--- src/rtl/ann_seq_pkg.sv ---
// rtl/ann_seq_pkg.sv - state encoding, default sizes and layer-mask slicing for ann_layer_sequencer
package ann_seq_pkg;

  typedef logic [2:0] state_t;

  localparam state_t S_IDLE   = 3'd0;
  localparam state_t S_LOAD   = 3'd1;
  localparam state_t S_FIRE   = 3'd2;
  localparam state_t S_WAIT_N = 3'd3;
  localparam state_t S_ACT    = 3'd4;
  localparam state_t S_WAIT_A = 3'd5;
  localparam state_t S_NEXT   = 3'd6;
  localparam state_t S_DONE   = 3'd7;

  localparam int DEF_N_LAYERS    = 3;
  localparam int DEF_MAX_NEURONS = 9;
  localparam int DEF_LAYER_W     = 2;
  localparam int DEF_TIMEOUT     = 255;

  // Flat masks are zero-extended to this width before slicing
  localparam int MASK_EXT_W = 256;

  // Returns the neuron mask of layer idx (n neurons per layer) in the low bits
  function automatic logic [31:0] layer_slice(input logic [MASK_EXT_W-1:0] mask,
                                              input int unsigned idx,
                                              input int unsigned n);
    return 32'(mask >> (idx * n));
  endfunction

endpackage

--- src/rtl/ann_rdy_collect.sv ---
// rtl/ann_rdy_collect.sv - sticky neuron-ready collector with clear and all-seen compare
module ann_rdy_collect
  import ann_seq_pkg::*;
#(
  parameter int MAX_NEURONS = DEF_MAX_NEURONS
) (
  input  logic                   clk,
  input  logic                   rst,
  input  logic                   i_clr,
  input  logic                   i_acc,
  input  logic [MAX_NEURONS-1:0] i_rdy,
  input  logic [MAX_NEURONS-1:0] i_mask,
  output logic                   o_all_seen
);

  logic [MAX_NEURONS-1:0] r_seen;
  logic [MAX_NEURONS-1:0] w_hit;

  assign w_hit = i_rdy & i_mask;
  // The current cycle's ready counts immediately so a layer can leave WAIT_N after one cycle
  assign o_all_seen = ((r_seen | w_hit) == i_mask);

  // Clear wins over accumulate so readies seen while firing never count
  always_ff @(posedge clk or negedge rst) begin
    if (!rst) begin
      r_seen <= '0;
    end else if (i_clr) begin
      r_seen <= '0;
    end else if (i_acc) begin
      r_seen <= r_seen | w_hit;
    end
  end

endmodule

--- src/rtl/ann_layer_sequencer.sv ---
// rtl/ann_layer_sequencer.sv - per-layer load/fire/collect/activate sequencer; optional watchdog via ANN_SEQ_WATCHDOG_EN
module ann_layer_sequencer
  import ann_seq_pkg::*;
#(
  parameter int N_LAYERS    = DEF_N_LAYERS,
  parameter int MAX_NEURONS = DEF_MAX_NEURONS,
  parameter int LAYER_W     = DEF_LAYER_W,
  parameter int TIMEOUT     = DEF_TIMEOUT
) (
  input  logic                            clk,
  input  logic                            rst,
  input  logic                            i_start,
  input  logic                            i_cont,
  input  logic                            i_abort,
  input  logic [N_LAYERS*MAX_NEURONS-1:0] i_layer_mask,
  input  logic [MAX_NEURONS-1:0]          i_neuron_rdy,
  input  logic                            i_act_rdy,
  output logic [N_LAYERS-1:0]             o_load_en,
  output logic [MAX_NEURONS-1:0]          o_neuron_en,
  output logic                            o_act_en,
  output logic                            o_out_load,
  output logic [LAYER_W-1:0]              o_layer_idx,
  output logic                            o_busy,
  output logic                            o_done,
  output logic                            o_err
);

  localparam logic [N_LAYERS-1:0] LOAD_ONE = 1;
  localparam logic [LAYER_W-1:0]  LAST_IDX = LAYER_W'(N_LAYERS - 1);

  // Elaboration guard against parameter sets the slicing and index logic cannot serve
  if ((1 << LAYER_W) < N_LAYERS || MAX_NEURONS > 32 ||
      N_LAYERS * MAX_NEURONS > MASK_EXT_W || TIMEOUT < 1) begin : g_bad_params
    $error("ann_layer_sequencer: unsupported parameter set");
  end

  state_t                          r_state;
  state_t                          w_state_nxt;
  logic [LAYER_W-1:0]              r_layer_idx;
  logic [LAYER_W-1:0]              w_idx_nxt;
  logic [N_LAYERS*MAX_NEURONS-1:0] r_mask;
  logic                            w_capture;
  logic [MAX_NEURONS-1:0]          w_cur_mask;
  logic                            w_all_seen;
  logic                            w_wd_expired;

  assign w_cur_mask = MAX_NEURONS'(layer_slice(MASK_EXT_W'(r_mask), 32'(r_layer_idx), MAX_NEURONS));

  ann_rdy_collect #(.MAX_NEURONS(MAX_NEURONS)) u_rdy_collect (
    .clk        (clk),
    .rst        (rst),
    .i_clr      ((r_state == S_FIRE) || (r_state == S_IDLE) || i_abort),
    .i_acc      (r_state == S_WAIT_N),
    .i_rdy      (i_neuron_rdy),
    .i_mask     (w_cur_mask),
    .o_all_seen (w_all_seen)
  );

  // Next-state and layer-index decode; abort overrides every other transition
  always_comb begin
    w_state_nxt = r_state;
    w_idx_nxt   = r_layer_idx;
    w_capture   = 1'b0;
    case (r_state)
      S_IDLE: begin
        if (i_start) begin
          w_state_nxt = S_LOAD;
          w_idx_nxt   = '0;
          w_capture   = 1'b1;
        end
      end
      S_LOAD:   w_state_nxt = S_FIRE;
      S_FIRE:   w_state_nxt = S_WAIT_N;
      S_WAIT_N: begin
        if (w_all_seen)        w_state_nxt = S_ACT;
        else if (w_wd_expired) w_state_nxt = S_IDLE;
      end
      S_ACT:    w_state_nxt = S_WAIT_A;
      S_WAIT_A: begin
        if (i_act_rdy)         w_state_nxt = S_NEXT;
        else if (w_wd_expired) w_state_nxt = S_IDLE;
      end
      S_NEXT: begin
        if (r_layer_idx == LAST_IDX) begin
          w_state_nxt = S_DONE;
        end else begin
          w_state_nxt = S_LOAD;
          w_idx_nxt   = r_layer_idx + LAYER_W'(1);
        end
      end
      S_DONE: begin
        if (i_cont) begin
          w_state_nxt = S_LOAD;
          w_idx_nxt   = '0;
          w_capture   = 1'b1;
        end else begin
          w_state_nxt = S_IDLE;
        end
      end
      default:  w_state_nxt = S_IDLE;
    endcase
    if (i_abort) begin
      w_state_nxt = S_IDLE;
      w_capture   = 1'b0;
    end
    if (w_state_nxt == S_IDLE) begin
      w_idx_nxt = '0;
    end
  end

  // State, layer index and the per-run mask snapshot
  always_ff @(posedge clk or negedge rst) begin
    if (!rst) begin
      r_state     <= S_IDLE;
      r_layer_idx <= '0;
      r_mask      <= '0;
    end else begin
      r_state     <= w_state_nxt;
      r_layer_idx <= w_idx_nxt;
      if (w_capture) begin
        r_mask <= i_layer_mask;
      end
    end
  end

`ifdef ANN_SEQ_WATCHDOG_EN
  localparam int CNT_W = ($clog2(TIMEOUT + 1) > 8) ? $clog2(TIMEOUT + 1) : 8;

  logic [CNT_W-1:0] r_wd_cnt;
  logic             r_err;
  logic             w_in_wait;
  logic             w_wd_trip;

  assign w_in_wait    = (r_state == S_WAIT_N) || (r_state == S_WAIT_A);
  assign w_wd_expired = w_in_wait && (r_wd_cnt == CNT_W'(TIMEOUT - 1));
  assign w_wd_trip    = !i_abort && w_wd_expired &&
                        ((r_state == S_WAIT_N && !w_all_seen) ||
                         (r_state == S_WAIT_A && !i_act_rdy));

  // Wait-cycle counter: zero outside the wait states, counts while a wait persists
  always_ff @(posedge clk or negedge rst) begin
    if (!rst) begin
      r_wd_cnt <= '0;
    end else if (w_in_wait && w_state_nxt == r_state) begin
      r_wd_cnt <= r_wd_cnt + CNT_W'(1);
    end else begin
      r_wd_cnt <= '0;
    end
  end

  // Sticky error: set on a watchdog trip, cleared only by a start accepted in IDLE
  always_ff @(posedge clk or negedge rst) begin
    if (!rst) begin
      r_err <= 1'b0;
    end else if (w_wd_trip) begin
      r_err <= 1'b1;
    end else if (r_state == S_IDLE && w_capture) begin
      r_err <= 1'b0;
    end
  end

  assign o_err = r_err;
`else
  assign w_wd_expired = 1'b0;
  assign o_err        = 1'b0;
`endif

  assign o_load_en   = (r_state == S_LOAD) ? (LOAD_ONE << r_layer_idx) : '0;
  assign o_neuron_en = (r_state == S_FIRE) ? w_cur_mask : '0;
  assign o_act_en    = (r_state == S_ACT);
  assign o_out_load  = (r_state == S_DONE);
  assign o_done      = (r_state == S_DONE);
  assign o_busy      = (r_state != S_IDLE);
  assign o_layer_idx = r_layer_idx;

endmodule

--- config.mk ---
export PLATFORM = asap7
export DESIGN_NAME = ann_layer_sequencer
export DESIGN_NICKNAME = d
export VERILOG_FILES = /design/src/rtl/ann_seq_pkg.sv /design/src/rtl/ann_rdy_collect.sv /design/src/rtl/ann_layer_sequencer.sv
export SDC_FILE = /design/constraint.sdc
export NUM_CORES = 1
export LEC_CHECK = 0
export BUFFER_PORTS_ARGS = -buffer_cell BUFx2_ASAP7_75t_R
export CAP_MARGIN = 5
export CORE_MARGIN = 0.5
export CORE_UTILIZATION = 51
export CORNER = TC
export DETAILED_ROUTE_END_ITERATION = 7
export PLACE_DENSITY_LB_ADDON = 0.3
export SYNTH_ARGS = -nofsm -noshare
export SYNTH_HDL_FRONTEND = slang
export SYNTH_SLANG_ARGS = --single-unit
--- constraint.sdc ---
# times in ps, capacitances in fF
create_clock -name clk -period 940 [get_ports clk]
set_clock_uncertainty 15 [all_clocks]
set_input_delay 94 -clock clk [delete_from_list [all_inputs] [get_ports clk]]
set_output_delay 94 -clock clk [all_outputs]
set_load 10 [all_outputs]
Word level (Yosys, flattened, before mapping)
Index checks and enable logic that the tools add are counted.
{ "totals": {"reg_bits": 41, "out_inout_bits": 19, "word_cells": 50} }
{ "classes": {"n_addsub": 1, "n_mul": 1, "n_eq_ne": 12, "shifts": 2, "n_mux": 20, "bitwise": 2, "reduce_logical": 8} }
{ "op_table": {"columns": ["op", "count"], "rows": [
  ["9-bit two-way mux", 3],
  ["27-bit by 6-bit right shift with 9-bit output", 1],
  ["3-bit case mux with 8 select lines", 1],
  ["3-bit two-way mux", 6],
  ["3-bit == test, second input constant", 4],
  ["9-bit bitwise AND", 1],
  ["9-bit == test", 1],
  ["9-bit bitwise OR", 1],
  ["2-bit two-way mux", 4],
  ["3-bit by 2-bit == test with 1-bit output, second input constant", 2],
  ["3-bit zero test", 2],
  ["2-bit by 4-bit multiplier with 6-bit output, second input constant", 1],
  ["3-bit by 2-bit != test with 1-bit output, second input constant", 2],
  ["2-bit case mux with 3 select lines", 1],
  ["1-bit two-way mux", 4],
  ["4-bit AND reduction", 1],
  ["4-bit nonzero test", 1],
  ["3-bit by 1-bit == test with 1-bit output, second input constant", 1],
  ["3-bit != test, second input constant", 1],
  ["3-bit nonzero test", 1],
  ["1-bit by 2-bit << shifter with 3-bit output, first input constant", 1],
  ["2-bit by 1-bit adder with 2-bit output, second input constant", 1],
  ["2-bit == test, second input constant", 1],
  ["1-bit logical OR", 2],
  ["2 further kinds", 2]
]} }

Logic depth before layout (Yosys ltp)
Gate-level depths: netlist of run 1.
{ "depth": {"word_depth": 11, "ltp_mapped": 9} }

Modules after synthesis
Synthesis of run 1 repeated with hierarchy kept, for this count alone.
{ "hier_totals": {"cells_unflattened": 252, "hier_area_um2": 34.905} }
{ "by_module_without_submodules": {"columns": ["mod", "n_inst", "cells_per_inst", "area_per_inst_um2", "seq_area_each_um2"], "rows": [
  ["ann_layer_sequencer", 1, 192, 26.988, 12.131],
  ["ann_rdy_collect", 1, 60, 7.917, 3.412]
]} }

Least setup slack after synthesis of run 1
No wires, ideal clock.
{ "synth_timing": {"path_kind": "register -> output", "start": "register r_layer_idx[0], in the netlist o_layer_idx[0]", "end": "output o_neuron_en[3]", "t_arrival_ps": 261.0, "required_ps": 831.0, "path_slack_ps": 570.0, "path_stages_with_launch": 7, "cell_sequence": "DFFASRHQNx1 -> BUFx6f -> BUFx3 -> INVx1 -> AO21x1 -> OAI22x1 -> AND2x2"} }
{ "synth_between": {"elab_chain_cells": 3} }
{ "synth_lines": {"columns": ["item", "line_no", "text"], "rows": [
  ["from (decl)", "ann_layer_sequencer.sv:39", "logic [LAYER_W-1:0] r_layer_idx;"],
  ["from (signal assigned)", "ann_layer_sequencer.sv:119", "r_layer_idx <= w_idx_nxt;"],
  ["2-bit by 4-bit multiplier with 6-bit output", "ann_seq_pkg.sv:27", "return 32'(mask >> (idx * n));"],
  ["27-bit by 6-bit right shift with 9-bit output", "ann_seq_pkg.sv:27", null],
  ["9-bit two-way mux", "ann_layer_sequencer.sv:169", "assign o_neuron_en = (r_state == S_FIRE) ? w_cur_mask : '0;"],
  ["to (decl)", "ann_layer_sequencer.sv:19", "output logic [MAX_NEURONS-1:0] o_neuron_en,"]
]} }
Every way passes these cells.

Worst setup path in the final report of run 1
Same ends and word-level chain as after synthesis.

==> qor.csv, run 1 <==
metric,value,unit
status,completed,
grt-ovfl-total,0,
cts_hold_buf,0,
fin_crit_sh,51.98,%
hold_violations,0,
end_kind,output pin,
die_w,9.428,µm
p_clk_share,12.5,%
start_util,51.72,%
cts_inserted_buffers,5,
n_antenna_cell,0,
max_slew_margin,35.38,%
multiInputGateArea,17.57,µm²
reg2reg_depth,6,
drc_errors,0,
cts_setup_buffers,0,
period_minus_slack,488.6,ps
htreeDepth,2,
die_area,88.89,µm²
layout_common_cells,"65 x BUFx2, 41 x DFFASRHQNx1, 41 x TIEHIx1, 39 x INVx1, 39 x AO21x1",
rr_endpoint,r_state[0],
grt_pass1_wl,1100,µm
final_common_cell,BUFx2,
synth_ff_type,DFFASRHQNx1,
regToRegSetupSlack,525,ps
p_int,128.9,µW
finalMaxSlewViolations,0,
vias,2717,
clockRootBuffer,BUFx2,
clk_latency,54,ps
area.growth.synth_to_final,20.32,%
synth_seq_area_share,42.90,%
hpwl,516,µm
p_seq_share,38.7,%
grt_start_max_net_pins,55,
grt_pass1_vias,2520,
cts_tree,done,
wirelength,679,µm
critPathRequiredTime,831,ps
clk_pin_slew,38,ps
power_switching,88.28,µW
track_usage,9.794,%
critPathLaunch,o_layer_idx[0],
via_per_inst,6.275,
crit_end,o_neuron_en[3],
top_layer_used,M5,
clock_path_buffers,2,
post_cts_resize_count,0,
rsz0062_at_grt,no,
clock_sinks,41,
wl_m3,333,µm
drive_gt1_share,30.19,%
synth-seq-cells,41,
avgSynthCellArea,0.1303,µm²
wl_m4,58,µm
fillers,397,
fp-row-count,31,
routedWlPerCell,1.568,µm
yosys_warnings,1,
async_flop_share,100.0,%
gp_congestion,0.5493,
r2r-start,o_layer_idx[0],
netlist_area,36.23,µm²
setup_viol,0,
initialDrtViolationCount,77,
cap_violations,0,
power_density,4982,mW/mm²
postRouteAntennaNets,0,
startpoint_type,register,
finalSetupTns,0,ps
fin_total_pwr,217.2,µW
switching_share,40.64,%
wl_m2,266,µm
worst_pin_slew,206.8,ps
core,70.06,µm²
yosysUniqueCellTypes,28,
power_frac_comb,48.8,%
critPathArrivalTime,380,ps
register_area,15.54,µm²
path_max_fanout,28,
power_leakage,29.10,nW
final_nets,412,
min_path_type,in -> reg,
syn_inst,278,
vdd_ir_drop_max,1229,µV
fmax,2047,MHz
path_class,reg -> out,
first_pass_iters,4,
die_h,9.428,µm
io_buffers,59,
pin_count,61,
-- critical path: stages (launching register included) --
cell         delay, ps
DFFASRHQNx1        152
INVx1               50
AO21x1              34
OAI22x1             24
AND2x2              28
BUFx2               37
-- cell type report --
class                   instances  share of cell area (%)
multi-input cells             180                   40.30
well taps                      62                   4.147
flip-flops and latches         41                   35.65
clock inverters                 1                  0.1672
tie cells                      42                   4.214
clock buffers                   7                   1.405
inverters                      40                   4.047
repair buffers                 60                   10.07
-- state kept, by name (all words and copies together) (netlist names) --
register,cells
o_layer_idx,2
u_rdy_collect.r_seen,9
r_state,3
r_mask,27
-- worst min-delay path by stage --
| stage | startpoint | to | slack, ps | depth (start not counted) |
|---|---|---|---|---|
| after floorplan | u_rdy_collect.r_seen[1] | u_rdy_collect.r_seen[1] | 54 | 2 |
| after global placement | u_rdy_collect.r_seen[1] | u_rdy_collect.r_seen[1] | 57 | 2 |
| after detailed placement | u_rdy_collect.r_seen[1] | u_rdy_collect.r_seen[1] | 61 | 2 |
| after CTS | i_layer_mask[24] | r_mask[24] | 36 | 2 |
| after global routing | i_layer_mask[23] | r_mask[23] | 32 | 2 |
| final | i_layer_mask[24] | r_mask[24] | 37 | 2 |
-- power by group through the flow --
stage,registers (mW),logic [mW],clock network (mW)
after floorplan,0.0832,0.0927,0
after global placement,0.0857,0.105,0
after detailed placement,0.0856,0.106,0
after CTS,0.0841,0.106,0.0276
after global routing,0.0854,0.111,0.0294
final,0.0840,0.106,0.0272
-- routing by layer --
layer,up-vias,GRT usage (%)
M1,1079,-
M2,1444,23.59
M3,158,19.23
M4,36,2.429
M5,0,2.624
M6,0,0
M7,-,0
-- cells in the mapped netlist, types with 3 or more instances --
master	n	area [µm²]
INVx1	39	1.706
OR4x1	4	0.4082
OR3x1	5	0.4374
BUFx3	7	0.6124
OA21x2	9	0.9185
OAI21x1	4	0.4666
AO21x1	39	3.412
BUFx2	7	0.5103
AO32x1	4	0.4666
AOI211x1	5	0.8748
NOR2x1	33	2.887
AND3x1	21	1.837
OR5x1	3	0.3499
OA211x2	13	1.516
DFFASRHQNx1	41	15.54
NAND2x1	11	0.9623
OR2x2	4	0.3499
AND2x2	16	1.400
-- cell families (layout without fill, tap and decap cells) --
group	Yosys count	count (layout)	share of synthesized area, %
other	2	42	0.2414
AOI/OAI and AO/OA	78	78	22.90
DFF	41	41	42.90
and+or+nand+nor	102	102	25.59
buffers and inverters	55	108	8.370
-- per-stage QoR --
step | instance area [µm²] | hold slack [ps] | setup slack [ps] | std cells | util (%)
after CTS | 43.59 | 36.32 | 450.9 | 433 | 62.23
after global placement | 42.91 | 57.39 | 521.3 | 425 | 61.25
after global routing | 43.59 | 32.26 | 431.0 | 433 | 62.23
after detailed placement | 42.91 | 60.92 | 517.2 | 425 | 61.25
after floorplan | 37.98 | 54.35 | 570.0 | 318 | -
final | 43.59 | 37.37 | 451.4 | 433 | 62.23
Note: power is estimated with default switching activity, not from simulation.
==> inputs of run 2 (changes only) <==
CORE_UTILIZATION = 50   (was 51)
clock period = 425 ps   (was 940 ps; I/O delays follow)
==> qor.csv, run 2 (synthesis results as in run 1) <==
metric,value,unit,change
status,finished with violations,,
violations,negative hold slack,,
path_class,reg -> out,,
cpMostUsedCell,AND2x2,,
die_w,9.512,µm,+0.89%
startpoint_type,register,,
critPathRequiredTime,368,ps,-463 ps
n_antenna_cell,0,,unchanged
cts_tree,done,,
area.growth.synth_to_final,32.11,%,
vias,3003,,+11%
die_h,9.512,µm,+0.89%
fp-row-count,31,,unchanged
finalSetupTns,0,ps,unchanged
register_area,15.54,µm²,unchanged
power_density,10530,mW/mm²,+110%
reg_top3,"r_mask x27, u_rdy_collect.r_seen x9, r_state x3",,
drive_gt1_share,38.92,%,+8.7 points
rsz0062_at_grt,no,,
max_slew_margin,43.21,%,+7.8 points
grt_pass1_wl,1201,µm,+9.2%
largest_reg_flops,27,,unchanged
first_pass_iters,2,,-2
wl_m4,70,µm,+21%
htreeDepth,2,,unchanged
path_cells,"INVx2, AND2x2, AO21x1, AND2x2, BUFx2",,
wirelength,751,µm,+11%
postRouteAntennaNets,0,,unchanged
final_common_cell,BUFx2,,
clock_sinks,41,,unchanged
period_minus_slack,381.8,ps,
place_ws,75.16,ps,-442.1 ps
min_path_type,in -> async,,
critPathArrivalTime,324,ps,-55 ps
power_leakage,34.04,nW,+17%
vdd_ir_drop_max,2246,µV,+83%
gp_congestion,0.5914,,+7.7%
fillers,413,,+4.0%
io_buffers,59,,unchanged
end_kind,output pin,,
start_util,51.38,%,-0.33 points
drc_errors,0,,unchanged
multiInputGateArea,17.57,µm²,unchanged
clk_pin_slew,39,ps,about the same
clock_path_buffers,2,,unchanged
setup_viol,0,,unchanged
wl_m2,263,µm,-1.1%
layout_common_cells,"113 x BUFx2, 41 x DFFASRHQNx1, 41 x TIEHIx1, 39 x INVx1, 39 x AO21x1",,
fmax,2619,MHz,
r2r-start,o_layer_idx[0],,
dpl_cell_area,43.43,µm²,+1.2%
regToRegSetupSlack,70,ps,-454 ps
finalWorstSetupSlack,43.18,ps,-408.2 ps
hold_violations,7,,+7
grt-ovfl-total,0,,unchanged
largest_register,r_mask,,
cts_inserted_buffers,5,,unchanged
cap_violations,0,,unchanged
rr_endpoint,r_state[0],,
clockRootBuffer,BUFx2,,
fin_total_pwr,503.8,µW,+130%
via_per_inst,6.179,,-1.5%
pin_count,61,,unchanged
final_nets,465,,+13%
grt_pass1_vias,2736,,+8.6%
timing.hold.ws,-4.775,ps,-42.15 ps
initialDrtViolationCount,66,,-14%
slowest_stage,DFFASRHQNx1,,
wl_m3,398,µm,+20%
max_stage_delay,90,ps,-62 ps
track_usage,10.54,%,+0.75 points
clk_latency,56,ps,+2 ps
die_area,90.48,µm²,+1.8%
path_max_fanout,14,,-50%
finalMaxSlewViolations,0,,unchanged
reg2reg_depth,7,,+1
routedWlPerCell,1.545,µm,-1.5%
core,70.51,µm²,+0.65%
worst_pin_slew,181.7,ps,-25.05 ps
fin_crit_sh,89.84,%,
grt_start_max_net_pins,42,,-24%
hpwl,546.9,µm,+6.0%
stdcell_area,47.87,µm²,+9.8%
-- run 2: changes by cell type in the layout (fill, tap and decap cells not counted) --
cell | previous run | this run
BUFx3 | 1 | 2
INVx4 | 0 | 1
INVx3 | 1 | 0
BUFx8 | 1 | 0
BUFx6f | 0 | 3
BUFx2 | 65 | 113
BUFx10 | 0 | 2
-- run 2: power breakdown --
part | total, mW | internal [mW] | switching (mW)
clock | 0.0713 | 0.0328 | 0.0385
combinational | 0.247 | 0.118 | 0.128
sequential | 0.186 | 0.151 | 0.0352
total | 0.504 | 0.302 | 0.202
-- run 2: layout make-up --
cell class | instances | area share (%)
sequential | 41 | 32.47
inverter | 40 | 3.686
multi-input combinational | 180 | 36.70
tap | 62 | 3.777
tie | 42 | 3.838
clock buffer | 7 | 1.614
timing repair buffer | 113 | 17.73
clock inverter | 1 | 0.1828
-- run 2: layer usage --
layer	global-route usage (%)	part of all wire (%)	vias to the layer above
M7	0	0	-
M6	0	0	0
M5	2.107	2.4	0
M4	2.487	9.3	38
M3	22.53	53	187
M2	24.11	35	1593
M1	-	-	1185
-- run 2: critical path, delay by kind of cell (launching register included) --
| kind | cells | cell delay, ps |
|---|---|---|
| simple gates | 2 | 71 |
| compound gates | 1 | 34 |
| flops | 1 | 90 |
| buf+inv | 2 | 72 |
-- run 2: what timing repair did --
action	CTS	global route
setup buffers	0	0
gates resized for setup	0	0
hold buffers	33	16
hold endpoints to repair	32	16
-- run 2: stage by stage --
stage / instances / utilization, %
after floorplan: 318 / -
after global placement: 429 / 61.60
after detailed placement: 429 / 61.60
after CTS: 470 / 66.23
after global routing: 486 / 67.89
final: 486 / 67.89
-- run 2: worst max-delay path by stage --
stage / from / endpoint / slack (ps) / cells past startpoint
floorplan: r_state[1] / r_mask[10] / 65 / 8
global placement: o_layer_idx[1] / r_state[0] / 81 / 6
detailed placement: o_layer_idx[1] / r_state[0] / 75 / 6
CTS: r_state[1] / o_neuron_en[7] / 43 / 4
global route: r_state[1] / o_neuron_en[7] / 28 / 4
finish: o_layer_idx[1] / o_neuron_en[2] / 43 / 5
==> inputs of run 3 (changes only) <==
--- a/config.mk
+++ b/config.mk
@@ -14,2 +14,3 @@
 export PLACE_DENSITY_LB_ADDON = 0.3
+export RECOVER_POWER = 25
 export SYNTH_ARGS = -nofsm -noshare
==> constraint.sdc (replaced) <==
# times in ps, capacitances in fF
create_clock -name clk -period 425 [get_ports clk]
set_clock_uncertainty 15 [all_clocks]
set_input_delay 0 -clock clk [delete_from_list [all_inputs] [get_ports clk]]
set_output_delay 0 -clock clk [all_outputs]
set_load 10 [all_outputs]
==> qor.csv, run 3 (synthesis results as in run 1) <==
metric,value,unit,change
status,finished with violations,,
violations,negative hold slack,,
worst-path-stages,8,,+3
path_max_fanout,20,,+6
gp_congestion,0.5914,,unchanged
routedWlPerCell,1.541,µm,-0.28%
track_usage,11.68,%,+1.1 points
finalMaxSlewViolations,0,,unchanged
largest_register,r_mask,,
startpoint_type,register,,
initialDrtViolationCount,46,,-30%
p_clk_share,12.9,%,-1.3 points
setup_viol,0,,unchanged
htreeDepth,2,,unchanged
fp-row-count,31,,unchanged
critPathRequiredTime,464,ps,+97 ps
die_w,9.512,µm,unchanged
rsz0062_at_grt,no,,
p_seq_share,33.5,%,-3.4 points
grt-ovfl-total,0,,unchanged
clockRootBuffer,BUFx2,,
cts_inserted_buffers,5,,unchanged
cts_tree,done,,
reg2reg_depth,8,,+1
postRouteAntennaNets,0,,unchanged
die_area,90.48,µm²,unchanged
area.growth.synth_to_final,52.23,%,
grt_start_max_net_pins,42,,unchanged
min_path_type,in -> async,,
power_leakage,41.71,nW,+23%
clock_path_buffers,2,,unchanged
hold_violations,4,,-3
cap_violations,0,,unchanged
drc_errors,0,,unchanged
path_cells,"INVx1, AND3x1, AO22x1, AND2x2, BUFx6f, NOR2x1, AO21x1, BUFx2",,
final_common_cell,BUFx2,,
critPathArrivalTime,408,ps,+84 ps
clk_pin_slew,40,ps,about the same
timing.hold.ws,-1.312,ps,+3.463 ps
max_stage_delay,84,ps,-6 ps
fillers,347,,-16%
switching_share,39.24,%,-0.82 points
clock_sinks,41,,unchanged
wirelength,903,µm,+20%
n_antenna_cell,0,,unchanged
fmax,2715,MHz,+3.6%
start_util,51.38,%,unchanged
vias,3495,,+16%
io_buffers,59,,unchanged
grt_pass1_vias,3049,,+11%
vdd_ir_drop_max,2740,µV,+22%
core,70.51,µm²,unchanged
largest_reg_flops,27,,unchanged
via_per_inst,5.964,,-3.5%
fin_crit_sh,86.68,%,-3.2 points
die_h,9.512,µm,unchanged
period_minus_slack,368.4,ps,-13.44 ps
finalSetupTns,0,ps,unchanged
end_kind,register,,
power_density,10130,mW/mm²,-3.7%
reg_top3,"r_mask x27, u_rdy_collect.r_seen x9, r_state x3",,
power_frac_comb,53.6,%,+4.7 points
max_slew_margin,41.21,%,-2.0 points
pin_count,61,,unchanged
cp.buffers_inverters,3,,+1
clk_latency,56,ps,about the same
power_switching,219.3,µW,+8.7%
first_pass_iters,4,,+2
cts_setup_buffers,0,,unchanged
p_int,339.6,µW,+12%
final_nets,565,,+22%
drive_gt1_share,50.57,%,+12 points
layout_common_cells,"213 x BUFx2, 41 x DFFASRHQNx1, 41 x TIEHIx1, 39 x INVx1, 39 x AO21x1",,
grt_pass1_wl,1331,µm,+11%
slowest_stage,DFFASRHQNx1,,
hpwl,546.9,µm,unchanged
path_class,reg -> reg,,
critPathTopFamily,buffers and inverters,,
worst_pin_slew,188.1,ps,+6.383 ps
-- run 3: what timing repair did --
item                                   4_1_cts  5_1_grt
endpoints found under the hold margin       82       77
gates resized for setup                      0        0
hold buffers                               102       47
-- run 3: worst paths after layout --
kind / startpoint / endpoint / slack, ps
setup / recovery: r_state[1] / r_mask[22] / 57
min in group clk: i_neuron_rdy[6] / r_state[2] / 6
max in group asynchronous: rst / u_rdy_collect.r_seen[8] / 347
setup reg to reg: r_state[1] / r_mask[22] / 57
hold reg to reg: u_rdy_collect.r_seen[0] / u_rdy_collect.r_seen[0] / 66
hold / removal: rst / r_mask[0] / -1
-- run 3: power groups by stage --
stage	Sequential, mW	Clock [mW]	Combinational (mW)
2_1_floorplan	0.184	0	0.205
3_3_place_gp	0.189	0	0.235
3_5_place_dp	0.189	0	0.237
4_1_cts	0.186	0.0731	0.286
5_1_grt	0.190	0.0761	0.312
6_report	0.187	0.0721	0.299
-- run 3: layout make-up --
class	instances	area (µm²)	share of cell area, %
inverters	40	1.764	3.199
well taps	62	1.808	3.278
clock buffers	7	0.7727	1.401
multi-input cells	180	17.57	31.85
clock inverters	1	0.08748	0.1586
tie cells	42	1.837	3.331
flip-flops and latches	41	15.54	28.18
repair buffers	213	15.78	28.60
-- run 3: routing by layer --
metal	vias up	track usage, %	wire length (µm)
M5	0	2.155	24
M7	-	0	0
M1	1385	-	-
M3	257	25.68	503
M2	1807	26.38	289
M4	46	2.395	86
M6	0	0	0
-- run 3: per-stage QoR --
step,std cells,instance area (µm²),total power [mW],setup slack [ps],util (%)
floorplan,318,37.98,0.3889,65.42,-
global placement,429,43.43,0.4238,80.92,61.60
detailed placement,429,43.43,0.4266,75.16,61.60
CTS,539,51.73,0.5452,65.68,73.37
global route,586,55.16,0.5776,43.30,78.23
finish,586,55.16,0.5589,56.62,78.23
-- run 3: worst min-delay path, stage by stage --
cell   delay (ps)
BUFx2          13
BUFx2          16
BUFx2          15
BUFx2          70
